`src/rtl/vending_pkg.sv`:
```
`default_nettype none
// ============================================================================
// vending_pkg : coin encodings and shared parameter defaults
// Revision 1.0
// ============================================================================
package vending_pkg;

  typedef enum logic {
    COIN_1 = 1'b0,
    COIN_2 = 1'b1
  } coin_t;

  localparam int c_debounce_cycles = 4;
  localparam int c_fifo_depth      = 4;
  localparam int c_count_w         = 4;

endpackage : vending_pkg
`default_nettype wire

```
`src/rtl/coin_acceptor_if.sv`:
```
`default_nettype none
// ============================================================================
// coin_acceptor_if : raw coin sensors, hold control and coin pulse outputs
// Revision 1.0
// ============================================================================
interface coin_acceptor_if;

  logic       coin_1_raw;
  logic       coin_2_raw;
  logic       hold;
  logic       coin_1;
  logic       coin_2;
  logic       reject;
  logic [3:0] queue_count;

  modport slave (
    input  coin_1_raw,
    input  coin_2_raw,
    input  hold,
    output coin_1,
    output coin_2,
    output reject,
    output queue_count
  );

  modport master (
    output coin_1_raw,
    output coin_2_raw,
    output hold,
    input  coin_1,
    input  coin_2,
    input  reject,
    input  queue_count
  );

endinterface : coin_acceptor_if
`default_nettype wire

```
`src/rtl/coin_debounce.sv`:
```
`default_nettype none
// ============================================================================
// coin_debounce : per-channel synchronizer, debouncer, arm flag, rise event
// Revision 1.0
// ============================================================================
module coin_debounce
  import vending_pkg::*;
#(
  parameter int DEBOUNCE_CYCLES = c_debounce_cycles
) (
  input  wire logic clk,
  input  wire logic reset,
  input  wire logic i_raw,
  output logic      o_event
);

  localparam logic [3:0] c_last = 4'(DEBOUNCE_CYCLES - 1);

  logic       r_sync1;
  logic       r_sync2;
  logic [1:0] r_prime;
  logic [3:0] r_cnt;
  logic [3:0] r_low_cnt;
  logic       r_deb;
  logic       r_deb_d;
  logic       r_armed;
  logic       r_event;

  always_ff @(posedge clk) begin
    if (reset) begin
      r_sync1   <= 1'b0;
      r_sync2   <= 1'b0;
      r_prime   <= 2'b00;
      r_cnt     <= 4'd0;
      r_low_cnt <= 4'd0;
      r_deb     <= 1'b0;
      r_deb_d   <= 1'b0;
      r_armed   <= 1'b0;
      r_event   <= 1'b0;
    end else begin
      r_sync1 <= i_raw;
      r_sync2 <= r_sync1;
      r_prime <= {r_prime[0], 1'b1};
      r_deb_d <= r_deb;

      if (r_sync2 != r_deb) begin
        if (r_cnt == c_last) begin
          r_deb <= r_sync2;
          r_cnt <= 4'd0;
          // A confirmed fall proves the sensor idles low, so the channel may arm.
          if (!r_sync2) r_armed <= 1'b1;
        end else begin
          r_cnt <= r_cnt + 4'd1;
        end
      end else begin
        r_cnt <= 4'd0;
      end

      // Clean start: arm after a stable low run once the synchronizer holds real samples.
      if (r_prime[1] && !r_sync2 && !r_deb) begin
        if (r_low_cnt == c_last) r_armed <= 1'b1;
        else r_low_cnt <= r_low_cnt + 4'd1;
      end else begin
        r_low_cnt <= 4'd0;
      end

      r_event <= r_deb & ~r_deb_d & r_armed;
    end
  end

  assign o_event = r_event;

endmodule : coin_debounce
`default_nettype wire

```
`src/rtl/coin_acceptor.sv`:
```
`default_nettype none
// ============================================================================
// coin_acceptor : debounced coin detection, event queue and pulse issue
// Revision 1.0
// ============================================================================
module coin_acceptor
  import vending_pkg::*;
#(
  parameter int DEBOUNCE_CYCLES = c_debounce_cycles,
  parameter int FIFO_DEPTH      = c_fifo_depth
) (
  input  wire logic      clk,
  input  wire logic      reset,
  coin_acceptor_if.slave bus
);

  localparam int                   c_aw    = $clog2(FIFO_DEPTH);
  localparam logic [c_count_w-1:0] c_depth = c_count_w'(FIFO_DEPTH);
  localparam logic [c_aw-1:0]      c_one   = c_aw'(1);

  logic                   w_ev1;
  logic                   w_ev2;
  logic [FIFO_DEPTH-1:0]  r_mem;
  logic [c_aw-1:0]        r_wr_ptr;
  logic [c_aw-1:0]        r_rd_ptr;
  logic [c_count_w-1:0]   r_count;
  logic                   r_coin_1;
  logic                   r_coin_2;
  logic                   r_reject;
  logic [c_count_w-1:0]   w_free;
  logic                   w_pop;
  logic                   w_push1;
  logic                   w_push2;
  logic                   w_drop;
  logic [c_count_w-1:0]   w_npush;
  logic [c_aw-1:0]        w_wr_ptr_p1;

  coin_debounce #(.DEBOUNCE_CYCLES(DEBOUNCE_CYCLES)) u_deb_1 (
    .clk     (clk),
    .reset   (reset),
    .i_raw   (bus.coin_1_raw),
    .o_event (w_ev1)
  );

  coin_debounce #(.DEBOUNCE_CYCLES(DEBOUNCE_CYCLES)) u_deb_2 (
    .clk     (clk),
    .reset   (reset),
    .i_raw   (bus.coin_2_raw),
    .o_event (w_ev2)
  );

  // Admission uses the occupancy at the start of the cycle; a same-cycle pop does not free a slot.
  always_comb begin
    w_free      = c_depth - r_count;
    w_pop       = (r_count != '0) && !bus.hold && !(r_coin_1 || r_coin_2);
    w_push1     = w_ev1 && (w_free != '0);
    w_push2     = w_ev2 && (w_free > {{(c_count_w-1){1'b0}}, w_push1});
    w_drop      = (w_ev1 && !w_push1) || (w_ev2 && !w_push2);
    w_npush     = {{(c_count_w-1){1'b0}}, w_push1} + {{(c_count_w-1){1'b0}}, w_push2};
    w_wr_ptr_p1 = r_wr_ptr + c_one;
  end

  always_ff @(posedge clk) begin
    if (reset) begin
      r_wr_ptr <= '0;
      r_rd_ptr <= '0;
      r_count  <= '0;
      r_coin_1 <= 1'b0;
      r_coin_2 <= 1'b0;
      r_reject <= 1'b0;
    end else begin
      if (w_push1) r_mem[r_wr_ptr] <= COIN_1;
      if (w_push2) r_mem[w_push1 ? w_wr_ptr_p1 : r_wr_ptr] <= COIN_2;
      r_wr_ptr <= r_wr_ptr + w_npush[c_aw-1:0];
      r_rd_ptr <= r_rd_ptr + c_aw'(w_pop);
      r_count  <= r_count + w_npush - {{(c_count_w-1){1'b0}}, w_pop};
      r_coin_1 <= w_pop && (coin_t'(r_mem[r_rd_ptr]) == COIN_1);
      r_coin_2 <= w_pop && (coin_t'(r_mem[r_rd_ptr]) == COIN_2);
      r_reject <= w_drop;
    end
  end

  assign bus.coin_1      = r_coin_1;
  assign bus.coin_2      = r_coin_2;
  assign bus.reject      = r_reject;
  assign bus.queue_count = r_count;

endmodule : coin_acceptor
`default_nettype wire

```
`src/flat_wrapper.sv`:
```
// flat-port wrapper written by rule: the top's interface ports become plain ports
module coin_acceptor_flat import vending_pkg::*;
#(
  parameter int DEBOUNCE_CYCLES = c_debounce_cycles,
  parameter int FIFO_DEPTH      = c_fifo_depth
)
  (clk, reset, bus_coin_1_raw, bus_coin_2_raw, bus_hold, bus_coin_1, bus_coin_2, bus_reject, bus_queue_count);
  coin_acceptor_if bus_i ();
  input  wire logic clk;
  input  wire logic reset;
  input wire logic [$bits(bus_i.coin_1_raw)-1:0] bus_coin_1_raw;
  input wire logic [$bits(bus_i.coin_2_raw)-1:0] bus_coin_2_raw;
  input wire logic [$bits(bus_i.hold)-1:0] bus_hold;
  output wire logic [$bits(bus_i.coin_1)-1:0] bus_coin_1;
  output wire logic [$bits(bus_i.coin_2)-1:0] bus_coin_2;
  output wire logic [$bits(bus_i.reject)-1:0] bus_reject;
  output wire logic [$bits(bus_i.queue_count)-1:0] bus_queue_count;
  assign bus_i.coin_1_raw = bus_coin_1_raw;
  assign bus_i.coin_2_raw = bus_coin_2_raw;
  assign bus_i.hold = bus_hold;
  assign bus_coin_1 = bus_i.coin_1;
  assign bus_coin_2 = bus_i.coin_2;
  assign bus_reject = bus_i.reject;
  assign bus_queue_count = bus_i.queue_count;
  coin_acceptor #(.DEBOUNCE_CYCLES(DEBOUNCE_CYCLES), .FIFO_DEPTH(FIFO_DEPTH)) u_core (.clk(clk), .reset(reset), .bus(bus_i));
endmodule
```
`config.mk`:
```
export PLATFORM = ihp-sg13g2
export DESIGN_NAME = coin_acceptor_flat
export DESIGN_NICKNAME = d
export VERILOG_FILES = /design/src/rtl/vending_pkg.sv /design/src/rtl/coin_acceptor_if.sv /design/src/rtl/coin_debounce.sv /design/src/rtl/coin_acceptor.sv /design/src/flat_wrapper.sv
export SDC_FILE = /design/constraint.sdc
export NUM_CORES = 1
export LEC_CHECK = 0
export ABC_AREA = 1
export ABC_CLOCK_PERIOD_IN_PS = 1400
export BUFFER_PORTS_ARGS = -buffer_cell sg13g2_buf_1
export CORE_MARGIN = 20
export CORE_UTILIZATION = 45
export CTS_CLUSTER_DIAMETER = 120
export DETAILED_ROUTE_END_ITERATION = 16
export GPL_TIMING_DRIVEN = 0
export PLACE_DENSITY = 0.64
export SLEW_MARGIN = 20
export SYNTH_ARGS = -nofsm -noshare
export SYNTH_HDL_FRONTEND = slang
export SYNTH_SLANG_ARGS = --single-unit
```
`constraint.sdc`:
```
create_clock -name clk -period 1.4 [get_ports clk]
set_clock_uncertainty 0.2 [all_clocks]
set_input_delay 0.14 -clock clk [delete_from_list [all_inputs] [get_ports clk]]
set_output_delay 0.14 -clock clk [all_outputs]
set_load 0.02 [all_outputs]
```
==> results of run 1 <==
## final cells by class
type,instances,share of cell area (%)
inverter,30,3.79
tie,45,7.11
timing repair buffer,29,5.38
clock inverter,3,0.356
buffer,3,0.830
sequential,45,48.2
multi-input combinational,154,31.5
clock buffer,9,2.85
## worst max-delay path, delay by kind of cell (launching register included)
kind,cells,cell delay (ps)
flops,1,210
compound gates,2,190
simple gates,7,590
buf+inv,2,140
## logic make-up after synthesis
| group | count (synthesis) |
|---|---|
| buf+inv | 33 |
| xor+xnor | 9 |
| compound gates | 38 |
| other cells | 1 |
| flops | 45 |
| simple gates | 107 |
## cell usage after synthesis
cell type and instances:
inv_1 28, nor2_1 30, xnor2_1 7, nor3_2 1, o21ai_1 16, nor2b_1 10, nor3_1 13, buf_1 2
nand3b_1 3, nand3_1 6, inv_4 2, buf_8 1, a21oi_2 3, tiehi 1, nand2_1 23, nor2b_2 3
nor4_1 2, xor2_1 2, and2_1 2, nor2_2 3, nand2b_2 1, a21oi_1 19, and3_1 1, nand4_1 3
nand2_2 6, dfrbpq_1 45
## cell usage in the layout (no fill, tap or decap), drive strengths merged
cell         instances
a21oi               22
and2                 2
and3                 1
buf                 37
dfrbpq              45
dlygate4sd3          4
inv                 33
nand2               29
nand2b               1
nand3                6
nand3b               3
nand4                3
nor2                33
nor2b               13
nor3                14
nor4                 2
o21ai               16
tiehi               45
xnor2                7
xor2                 2
## flip-flops by register name, summed over array words and instances (netlist names), 2 cells and up
name	count
u_core.bus.queue_count	4
u_core.r_mem	4
u_core.u_deb_1.r_cnt	4
u_core.u_deb_1.r_low_cnt	4
u_core.u_deb_2.r_cnt	4
u_core.u_deb_2.r_low_cnt	4
u_core.r_rd_ptr	2
u_core.r_wr_ptr	2
## per-layer routing
layer   up-vias  wire length, um
Metal5        -                0
Metal4        0               71
Metal2      607             3050
Metal3       26             2090
Metal1      911                -
## how the worst max path moves through the flow
stage / start / to / slack (ps)
after global routing: u_core.u_deb_1.o_event / u_core.bus.queue_count[1] / -180
after detailed placement: reset / u_core.u_deb_1.r_cnt[2] / -140
after floorplan: u_core.bus.queue_count[0] / u_core.bus.queue_count[3] / 20
after CTS: u_core.bus.queue_count[1] / u_core.bus.queue_count[3] / -30
after global placement: u_core.bus.queue_count[2] / u_core.bus.queue_count[3] / -80
final: u_core.bus.queue_count[1] / u_core.bus.queue_count[1] / -60
## through the flow
| stage | setup slack, ps | instance area (um^2) | hold slack, ps |
|---|---|---|---|
| 2_1_floorplan | 16.5 | 4170 | 18.1 |
| 3_3_place_gp | -81.1 | 4250 | 21.3 |
| 3_5_place_dp | -141 | 4270 | 24.3 |
| 4_1_cts | -31.4 | 4550 | 33.7 |
| 5_1_grt | -183 | 4590 | 47.9 |
| 6_report | -56.7 | 4590 | 35.8 |
## power by group
part	internal, W	switching, W	total, W
combinational	0.000238	0.000294	0.000532
clock	0.000242	0.000273	0.000516
sequential	0.00184	0.0000475	0.00189
total	0.00232	0.000615	0.00293
## repair_timing
action	in CTS	in global routing
setup buffers	8	4
pin swaps	5	4
endpoints found under the setup margin	2	3
endpoints found under the hold margin	5	0
cloned	0	0
gates resized for setup	6	2
hold buffers	4	0
==> key figures, run 1 <==
Cells and area
  • Area of the multi-input gates: 0.00144 mm^2
  • Final Non-Filler Cells: 318
  • Util after Layout: 57.3%
  • Number of fill cells: 449
  • Area grow syn2layout: 19.1%
  • Nets: 322
  • FF/Latch Area: 0.00221 mm^2
  • Layout cell share with drive strength beyond 1: 11.6%
  • # diodes: 0

Routing
  • Via count: 1544
  • Remaining antenna violation count: 0
  • Routed WL: 5.22 mm
  • DRC errors left: 0
  • DRT iter0 DRCs: 56
  • Wire length per cell: 16.4 um
  • Vias per inst: 4.86
  • TritonRoute pass-1 iters: 4

Floorplanning
  • Row cnt: 23
  • Die area: 0.0176 mm^2
  • Chip Width: 133 um
  • Core Area: 0.00801 mm^2
  • Die Height: 133 um
  • Tap Cells: 0
  • Starting Density: 48.1%
  • I/O pin count: 12

Synth
  • Compound-Gate Fraction of Synth Area: 9.37%
  • Register area share after synthesis: 57.2%
  • Avg Cell Area, Syn: 16.5 um^2
  • Post-synthesis simple-gate area fraction: 24.3%
  • Top cell type's share of synthesized area: 57.2%
  • Mux contribution to synthesized area: 0%
  • Yosys top cell by area: dfrbpq_1
  • FF+latch count, synth: 45
  • Synth warn: 1
  • Area contributors post-synth: dfrbpq_1, nor2_1, a21oi_1
  • Synth Cell Area: 0.00385 mm^2
  • Distinct cells, synth: 26
  • XOR/XNOR share of the synthesized area: 3.39%
  • Largest family of logic cells by synthesized area: simple AND/OR/NAND/NOR gates
  • Cells after synthesis: 233

Timing
  • Max-slew violation count: 0
  • Tmin final: 1460 ps
  • Final-report setup violation count: 2
  • Setup tns final: -72.8 ps
  • Max-fanout violation count: 0
  • Final worst setup slack: -56.7 ps
  • Slew @ Worst Pin: 268 ps
  • Final hold violations: 0
  • Max Fclk: 0.686 GHz
  • Max_slew headroom: 89.3%
  • RSZ-0062 raised after global routing: yes
  • Tcrit/Tclk final: 104%

Outcome
  • Status: finished, violations left
  • Failing checks: setup timing

Min path
  • HP Start: u_core.u_deb_2.r_deb_d
  • Hold Path Class: flop to flop
  • Hold endpoint: u_core.u_deb_2.o_event
  • Min-Delay Path Depth: 1

Power
  • Maximum vdd drop: 4.72 mV
  • LEAKAGE: 230 nW
  • Pwr dens: 639 mW/mm^2
  • Total power: 0.00293 W

Global route
  • Global routing usage on Metal2: 12.4%
  • GR Metal4 Demand/Resource: 0%
  • Pin count of the biggest net entering global routing: 9
  • GRT busiest layer: Metal2
  • Metal3 usage: 6.55%
  • Total GRT Usage: 4.54%
  • Vias in the first global route: 1583
  • Initial antenna violation count: 0
  • Global route overflow: 0
  • Global-route wire length before repair: 8.91 mm

Worst setup path
  • Reg2Reg Depth: 11
  • Reg2reg start: u_core.bus.queue_count[1]
  • Critical-path cell list: nor2_2, inv_1, nand2_2, nand2_2, nand3_1, nand2b_2, nand3_1, buf_1, nor2b_1, o21ai_1, a21oi_1
  • WS Path Type: flop to flop
  • Reg2Reg Setup Slack: -60 ps
  • Crit path required time: 1300 ps
  • Crit path launch type: flop
  • Slowest-stage cell, CP: dfrbpq_2
  • Element type at the critical path end: flop
  • CP Max Fanout: 5
  • Crit-path max cell delay: 210 ps
  • Critical Path AT: 1350 ps
  • R2R Path End: u_core.bus.queue_count[1]

Placed design
  • I/O Buffers: 10
  • GPL Wtd Cong: 0.476
  • Hpwl dp: 3.91 mm
  • Placed Cells: 290

CTS
  • Num CTS Buffers: 9
  • Root buf cell: buf_4
  • Clock-pin slew on the worst setup and hold paths: 50 ps
  • TritonCTS clock tree: built
  • CTS sink cnt: 45
  • Clock Latency Late Sink: 230 ps
  • H-tree depth: 3
  • Maximum buffer depth of the clock tree: 2

Job
  • Max-cap violations: 0
(Power assumes the default switching activity.)
==> run 2: changes to the inputs <==
Settings changed: BUFFER_PORTS_ARGS -buffer_cell sg13g2_buf_1 to not set, DONT_BUFFER_PORTS set to 1, GPL_ROUTABILITY_DRIVEN set to 0, PLACE_DENSITY 0.64 to 0.62.
==> run 2 against run 1 <==
Compared with the run above: the run still ends with setup timing unresolved; setup slack worse by 23 ps; non-clock buffer count down 9; die area unchanged; wire length down 3.0%; cell count down 2.8%; sequential share of layout area up 0.42 points; largest power group unchanged; sequential cell count unchanged; register-to-register slack worse by 20 ps; combinational power down 12%.
==> key figures, run 2 (same netlist as run 1, synthesis figures left out) <==
Global route
  • Total GRT Usage: 4.33% (-0.21 points)
  • Vias in the first global route: 1530 (-3.3%)
  • Global route overflow: 0 (unchanged)
  • Global-route wire length before repair: 8.45 mm (-5.2%)
  • Initial antenna violation count: 0 (unchanged)
  • Pin count of the biggest net entering global routing: 9 (unchanged)

Power
  • NetSw: 0.000599 W (-2.5%)
  • LEAKAGE: 230 nW (+0.34%)
  • Internal: 0.00231 W (-0.59%)
  • Clk network pwr share: 17.6% (about the same)
  • Switch share: 20.6% (-0.33 points)
  • Gate power share: 16.1% (-2.0 points)
  • Seq pwr share: 66.3% (+2.0 points)
  • Maximum vdd drop: 4.84 mV (+2.6%)
  • Pwr dens: 639 mW/mm^2 (about the same)

Worst setup path
  • Element type at the critical path end: flop
  • WS Path Type: flop to flop
  • Critical-path cell list: nor2_2, inv_1, nand2_2, nand2_2, nand3_1, nand2_1, nor2_2, a21oi_2, buf_1, a21oi_1, nor2b_1
  • Critical Path AT: 1380 ps (+30 ps)
  • Slowest-stage cell, CP: dfrbpq_2
  • Crit path required time: 1300 ps (about the same)
  • Crit-path max cell delay: 240 ps (+30 ps)
  • CP Max Fanout: 5 (unchanged)
  • Crit path launch type: flop

Min path
  • Hold Path Class: flop to flop

Cells and area
  • Area grow syn2layout: 18.0%
  • Util after Layout: 56.7% (-0.54 points)
  • Nets: 313 (-2.8%)
  • Most frequent cells in the layout: tiehi, dfrbpq_1, inv_1
  • Final instance area: 0.00455 mm^2 (-0.95%)
  • # diodes: 0 (unchanged)
  • Number of fill cells: 451 (+0.45%)
  • Layout cell share with drive strength beyond 1: 13.6% (+2.0 points)
  • Most common cell after layout, fill and taps aside: tiehi

CTS
  • TritonCTS clock tree: built
  • Num CTS Buffers: 9 (unchanged)
  • H-tree depth: 3 (unchanged)
  • Clock Latency Late Sink: 230 ps (about the same)
  • Root buf cell: buf_4
  • Clock-pin slew on the worst setup and hold paths: 50 ps (about the same)
  • CTS sink cnt: 45 (unchanged)
  • Maximum buffer depth of the clock tree: 2 (unchanged)

Routing
  • TritonRoute pass-1 iters: 4 (unchanged)
  • DRC errors left: 0 (unchanged)
  • Routed WL: 5.06 mm (-3.0%)
  • Vias per inst: 4.92 (+1.4%)
  • Via count: 1521 (-1.5%)
  • Remaining antenna violation count: 0 (unchanged)
  • Wire length per cell: 16.4 um (-0.18%)
  • DRT iter0 DRCs: 109 (+95%)

Floorplanning
  • Tap Cells: 0 (unchanged)
  • I/O pin count: 12 (unchanged)
  • Die Height: 133 um (unchanged)
  • Row cnt: 23 (unchanged)
  • Die area: 0.0176 mm^2 (unchanged)
  • Core Area: 0.00801 mm^2 (unchanged)
  • Starting Density: 48.1% (unchanged)
  • Chip Width: 133 um (unchanged)

Timing
  • Worst hold slack: 32.7 ps (-3.06 ps)
  • Max Fclk: 0.676 GHz (-1.6%)
  • Final hold violations: 0 (unchanged)
  • RSZ-0062 raised after global routing: yes
  • Max-slew violation count: 0 (unchanged)
  • Slew @ Worst Pin: 249 ps (-19.4 ps)
  • Setup tns final: -188 ps (-115 ps)
  • Max-fanout violation count: 0 (unchanged)
  • Max_slew headroom: 90.1% (+0.77 points)
  • Tmin final: 1480 ps (+23.4 ps)
  • Final worst setup slack: -80.1 ps (-23.4 ps)
  • Final-report setup violation count: 3 (+1)
  • Tcrit/Tclk final: 106% (+1.7 points)

Placed design
  • Hpwl dp: 3.74 mm (-4.3%)
  • Dpl ws: -249 ps (-108 ps)
  • DP Area: 0.00419 mm^2 (-1.7%)
  • I/O Buffers: 0 (-10)

Job
  • Max-cap violations: 0 (unchanged)

Outcome
  • Failing checks: setup timing
  • Status: finished, violations left
==> run 2: changes by cell type in the layout (fill, tap and decap cells not counted), moves of 2 or more <==
cell / before / now
nor2_2: 4 / 9
a21oi_2: 5 / 3
a21oi_1: 17 / 19
buf_1: 27 / 15
nor2_1: 29 / 24
==> run 2: layout make-up <==
cell class	count	area, um^2	share of cell area (%)
clock inverter	3	16.3	0.359
sequential	45	2210	48.6
buffer	3	38.1	0.838
multi-input combinational	154	1450	31.9
timing repair buffer	20	196	4.31
clock buffer	9	131	2.87
inverter	30	176	3.87
tie	45	327	7.18
==> run 2: metrics by stage <==
| stage | std cells | power (W) |
|---|---|---|
| floorplan | 277 | 0.00226 |
| global placement | 277 | 0.00232 |
| detailed placement | 280 | 0.00233 |
| CTS | 305 | 0.00292 |
| global route | 309 | 0.00304 |
| finish | 309 | 0.00291 |
==> run 2: what timing repair did <==
action / CTS / global route
setup buffers: 8 / 4
cloned: 0 / 0
hold buffers: 5 / 0
pin swaps: 5 / 9
gates resized for setup: 5 / 10
setup endpoints to repair: 4 / 11
hold endpoints to repair: 8 / 0
==> run 2: layer usage <==
layer	vias to the layer above	wire, um	global-route usage (%)
Metal1	899	-	-
Metal2	611	2800	11.0
Metal3	11	2200	6.88
Metal4	0	66	0
Metal5	-	0	0
==> run 2: path summary, 6_finish.rpt <==
kind | from | to | slack [ps] | cells past startpoint
worst max register to register | u_core.bus.queue_count[0] | u_core.bus.queue_count[2] | -80 | 11
worst min register to register | u_core.u_deb_2.r_deb_d | u_core.u_deb_2.o_event | 30 | 1
worst max-delay path | u_core.bus.queue_count[0] | u_core.bus.queue_count[2] | -80 | 11
worst min-delay path | u_core.u_deb_2.r_deb_d | u_core.u_deb_2.o_event | 30 | 1
==> run 2: worst max-delay path: cells and delay by family, from the launching register on <==
kind / cells / cell delay [ps]
and+or+nand+nor: 7 / 610
DFF: 1 / 240
AOI/OAI and AO/OA: 2 / 160
buffers and inverters: 2 / 140
==> run 2: power by group through the flow <==
stage	Clock (W)	Combinational (W)	Sequential, W
2_1_floorplan	0	0.000334	0.00192
3_3_place_gp	0	0.000380	0.00194
3_5_place_dp	0	0.000385	0.00194
4_1_cts	0.000540	0.000449	0.00193
5_1_grt	0.000588	0.000516	0.00193
6_report	0.000511	0.000467	0.00193
==> run 3: changes to the inputs <==
Settings changed: CORE_ASPECT_RATIO set to 1.1.
==> run 3 against run 2 <==
Compared with the run above: the flow still finishes with violations (setup timing); register-to-register slack lost 40 ps; wire length grew 0.71%; setup slack lost 38 ps; die area is essentially flat; global-route usage is essentially flat; clock-buffer cell count is the same; highest routed layer unchanged.
==> key figures, run 3 (same netlist as run 1, synthesis figures left out) <==
Worst setup path
  • Crit-path max cell delay: 250 ps (about the same)
  • Most frequent CP cell: nor2b_2
  • Reg2reg start: u_core.bus.queue_count[0]
  • R2R Path End: u_core.bus.queue_count[3]
  • Critical Path AT: 1440 ps (+60 ps)
  • Element type at the critical path end: flop
  • Reg2Reg Setup Slack: -120 ps (-40 ps)
  • CP Max Fanout: 5 (unchanged)
  • Crit path required time: 1320 ps (+20 ps)
  • Critical-path cell list: nor2_2, buf_2, a21oi_2, nand3_1, nand2b_2, nand3_1, a21oi_2, nor2b_2, nor2b_2, nand2_2, nand2_2, nor2b_2
  • WS Path Type: flop to flop
  • Slowest-stage cell, CP: dfrbpq_2
  • Crit path launch type: flop
  • Reg2Reg Depth: 12 (+1)
  • CP delay by family, top: simple AND/OR/NAND/NOR gates
  • Worst Path Buf+Inv: 1 (-1)

Timing
  • Final worst setup slack: -118 ps (-37.8 ps)
  • Setup tns final: -285 ps (-97.4 ps)
  • Slew @ Worst Pin: 237 ps (-12.0 ps)
  • Max Fclk: 0.659 GHz (-2.5%)
  • RSZ-0062 raised after global routing: yes
  • Max_slew headroom: 90.6% (+0.48 points)
  • Tcrit/Tclk final: 108% (+2.7 points)
  • Worst hold slack: 30.1 ps (-2.68 ps)
  • Final hold violations: 0 (unchanged)
  • Final-report setup violation count: 3 (unchanged)
  • Tmin final: 1520 ps (+37.8 ps)
  • Max-fanout violation count: 0 (unchanged)
  • Max-slew violation count: 0 (unchanged)

Cells and area
  • Most frequent cells in the layout: tiehi, dfrbpq_1, inv_1
  • FF/Latch Area: 0.00221 mm^2 (unchanged)
  • Nets: 307 (-1.9%)
  • Layout cell share with drive strength beyond 1: 13.5% (-0.061 points)
  • Most common cell after layout, fill and taps aside: tiehi
  • Area grow syn2layout: 16.5%
  • Number of fill cells: 465 (+3.1%)
  • Area of the multi-input gates: 0.00145 mm^2 (+0.13%)
  • # diodes: 0 (unchanged)

Placed design
  • Hpwl dp: 3.68 mm (-1.8%)
  • I/O Buffers: 0 (unchanged)
  • Dpl ws: -206 ps (+42.8 ps)

CTS
  • Num CTS Buffers: 9 (unchanged)
  • Clock-pin slew on the worst setup and hold paths: 40 ps (about the same)
  • H-tree depth: 3 (unchanged)
  • CTS sink cnt: 45 (unchanged)
  • TritonCTS clock tree: built
  • Clock Latency Late Sink: 230 ps (about the same)
  • Maximum buffer depth of the clock tree: 2 (unchanged)
  • Root buf cell: buf_4

Routing
  • Wire length per cell: 16.8 um (+2.7%)
  • Remaining antenna violation count: 0 (unchanged)
  • Vias per inst: 4.92 (about the same)
  • TritonRoute pass-1 iters: 4 (unchanged)
  • DRT iter0 DRCs: 53 (-51%)
  • Via count: 1492 (-1.9%)
  • Routed WL: 5.10 mm (+0.71%)
  • DRC errors left: 0 (unchanged)

Global route
  • Total GRT Usage: 4.30% (-0.026 points)
  • Pin count of the biggest net entering global routing: 9 (unchanged)
  • GRT busiest layer: Metal2
  • Global-route wire length before repair: 8.42 mm (-0.25%)
  • Vias in the first global route: 1470 (-3.9%)
  • Global route overflow: 0 (unchanged)
  • Metal3 usage: 6.93% (+0.054 points)
  • Initial antenna violation count: 0 (unchanged)
  • Global routing usage on Metal2: 10.6% (-0.32 points)
  • GR Metal4 Demand/Resource: 0% (unchanged)

Floorplanning
  • Core Area: 0.00797 mm^2 (-0.54%)
  • Die Height: 137 um (+3.4%)
  • Die area: 0.0176 mm^2 (about the same)
  • Chip Width: 128 um (-3.2%)
  • I/O pin count: 12 (unchanged)
  • Tap Cells: 0 (unchanged)
  • Starting Density: 48.4% (+0.26 points)
  • Row cnt: 24 (+4.3%)

Outcome
  • Status: finished, violations left
  • Failing checks: setup timing

Min path
  • Hold endpoint: u_core.u_deb_1.o_event
  • HP Start: u_core.u_deb_1.r_deb_d
  • Hold Path Class: flop to flop
  • Min-Delay Path Depth: 1 (unchanged)

Power
  • Maximum vdd drop: 7.72 mV (+60%)
  • LEAKAGE: 229 nW (-0.75%)
  • Pwr dens: 644 mW/mm^2 (+0.79%)
  • Total power: 0.00289 W (-0.46%)

Job
  • Max-cap violations: 0 (unchanged)
[run 3: how the worst max path moves through the flow]
stage                                          from                   endpoint  depth (start not counted)
after floorplan           u_core.bus.queue_count[0]  u_core.bus.queue_count[3]                         10
after global placement    u_core.bus.queue_count[0]  u_core.bus.queue_count[3]                         10
after detailed placement  u_core.bus.queue_count[0]  u_core.bus.queue_count[3]                         10
after CTS                 u_core.bus.queue_count[1]  u_core.bus.queue_count[3]                         12
after global routing      u_core.bus.queue_count[0]  u_core.bus.queue_count[3]                         12
final                     u_core.bus.queue_count[0]  u_core.bus.queue_count[3]                         12
[run 3: report_power, final]
group / internal, W / total (W) / switching (W)
Combinational: 0.000205 / 0.000445 / 0.000241
Clock: 0.000242 / 0.000519 / 0.000276
Sequential: 0.00184 / 0.00193 / 0.0000874
Total: 0.00229 / 0.00289 / 0.000604
[run 3: layer usage]
metal | routed length [um] | vias to the layer above | share of wire (%)
Metal1 | - | 880 | -
Metal2 | 2930 | 604 | 58
Metal3 | 2130 | 8 | 42
Metal4 | 39 | 0 | 0.77
Metal5 | 0 | - | 0
[run 3: what timing repair did]
action	4_1_cts	5_1_grt
endpoints found under the setup margin	5	12
endpoints found under the hold margin	8	0
resized for setup	7	6
gates cloned	0	0
setup buffers	6	1
hold buffers	4	0
pin swaps	5	4
[run 3: area by class of cell]
class                           count  area share, %
Sequential cell                    45           49.3
Multi-Input combinational cell    154           32.4
Tie cell                           45           7.27
Inverter                           30           3.92
Timing Repair Buffer               14           3.07
Clock buffer                        9           2.91
Buffer                              3          0.848
Clock inverter                      3          0.364
[run 3: stage by stage]
| step | area (um^2) | util [%] | std cells |
|---|---|---|---|
| finish | 4490 | 56.4 | 303 |
| detailed placement | 4190 | 52.6 | 280 |
| global route | 4490 | 56.4 | 303 |
| floorplan | 4170 | - | 277 |
| CTS | 4470 | 56.1 | 302 |
| global placement | 4170 | 52.4 | 277 |
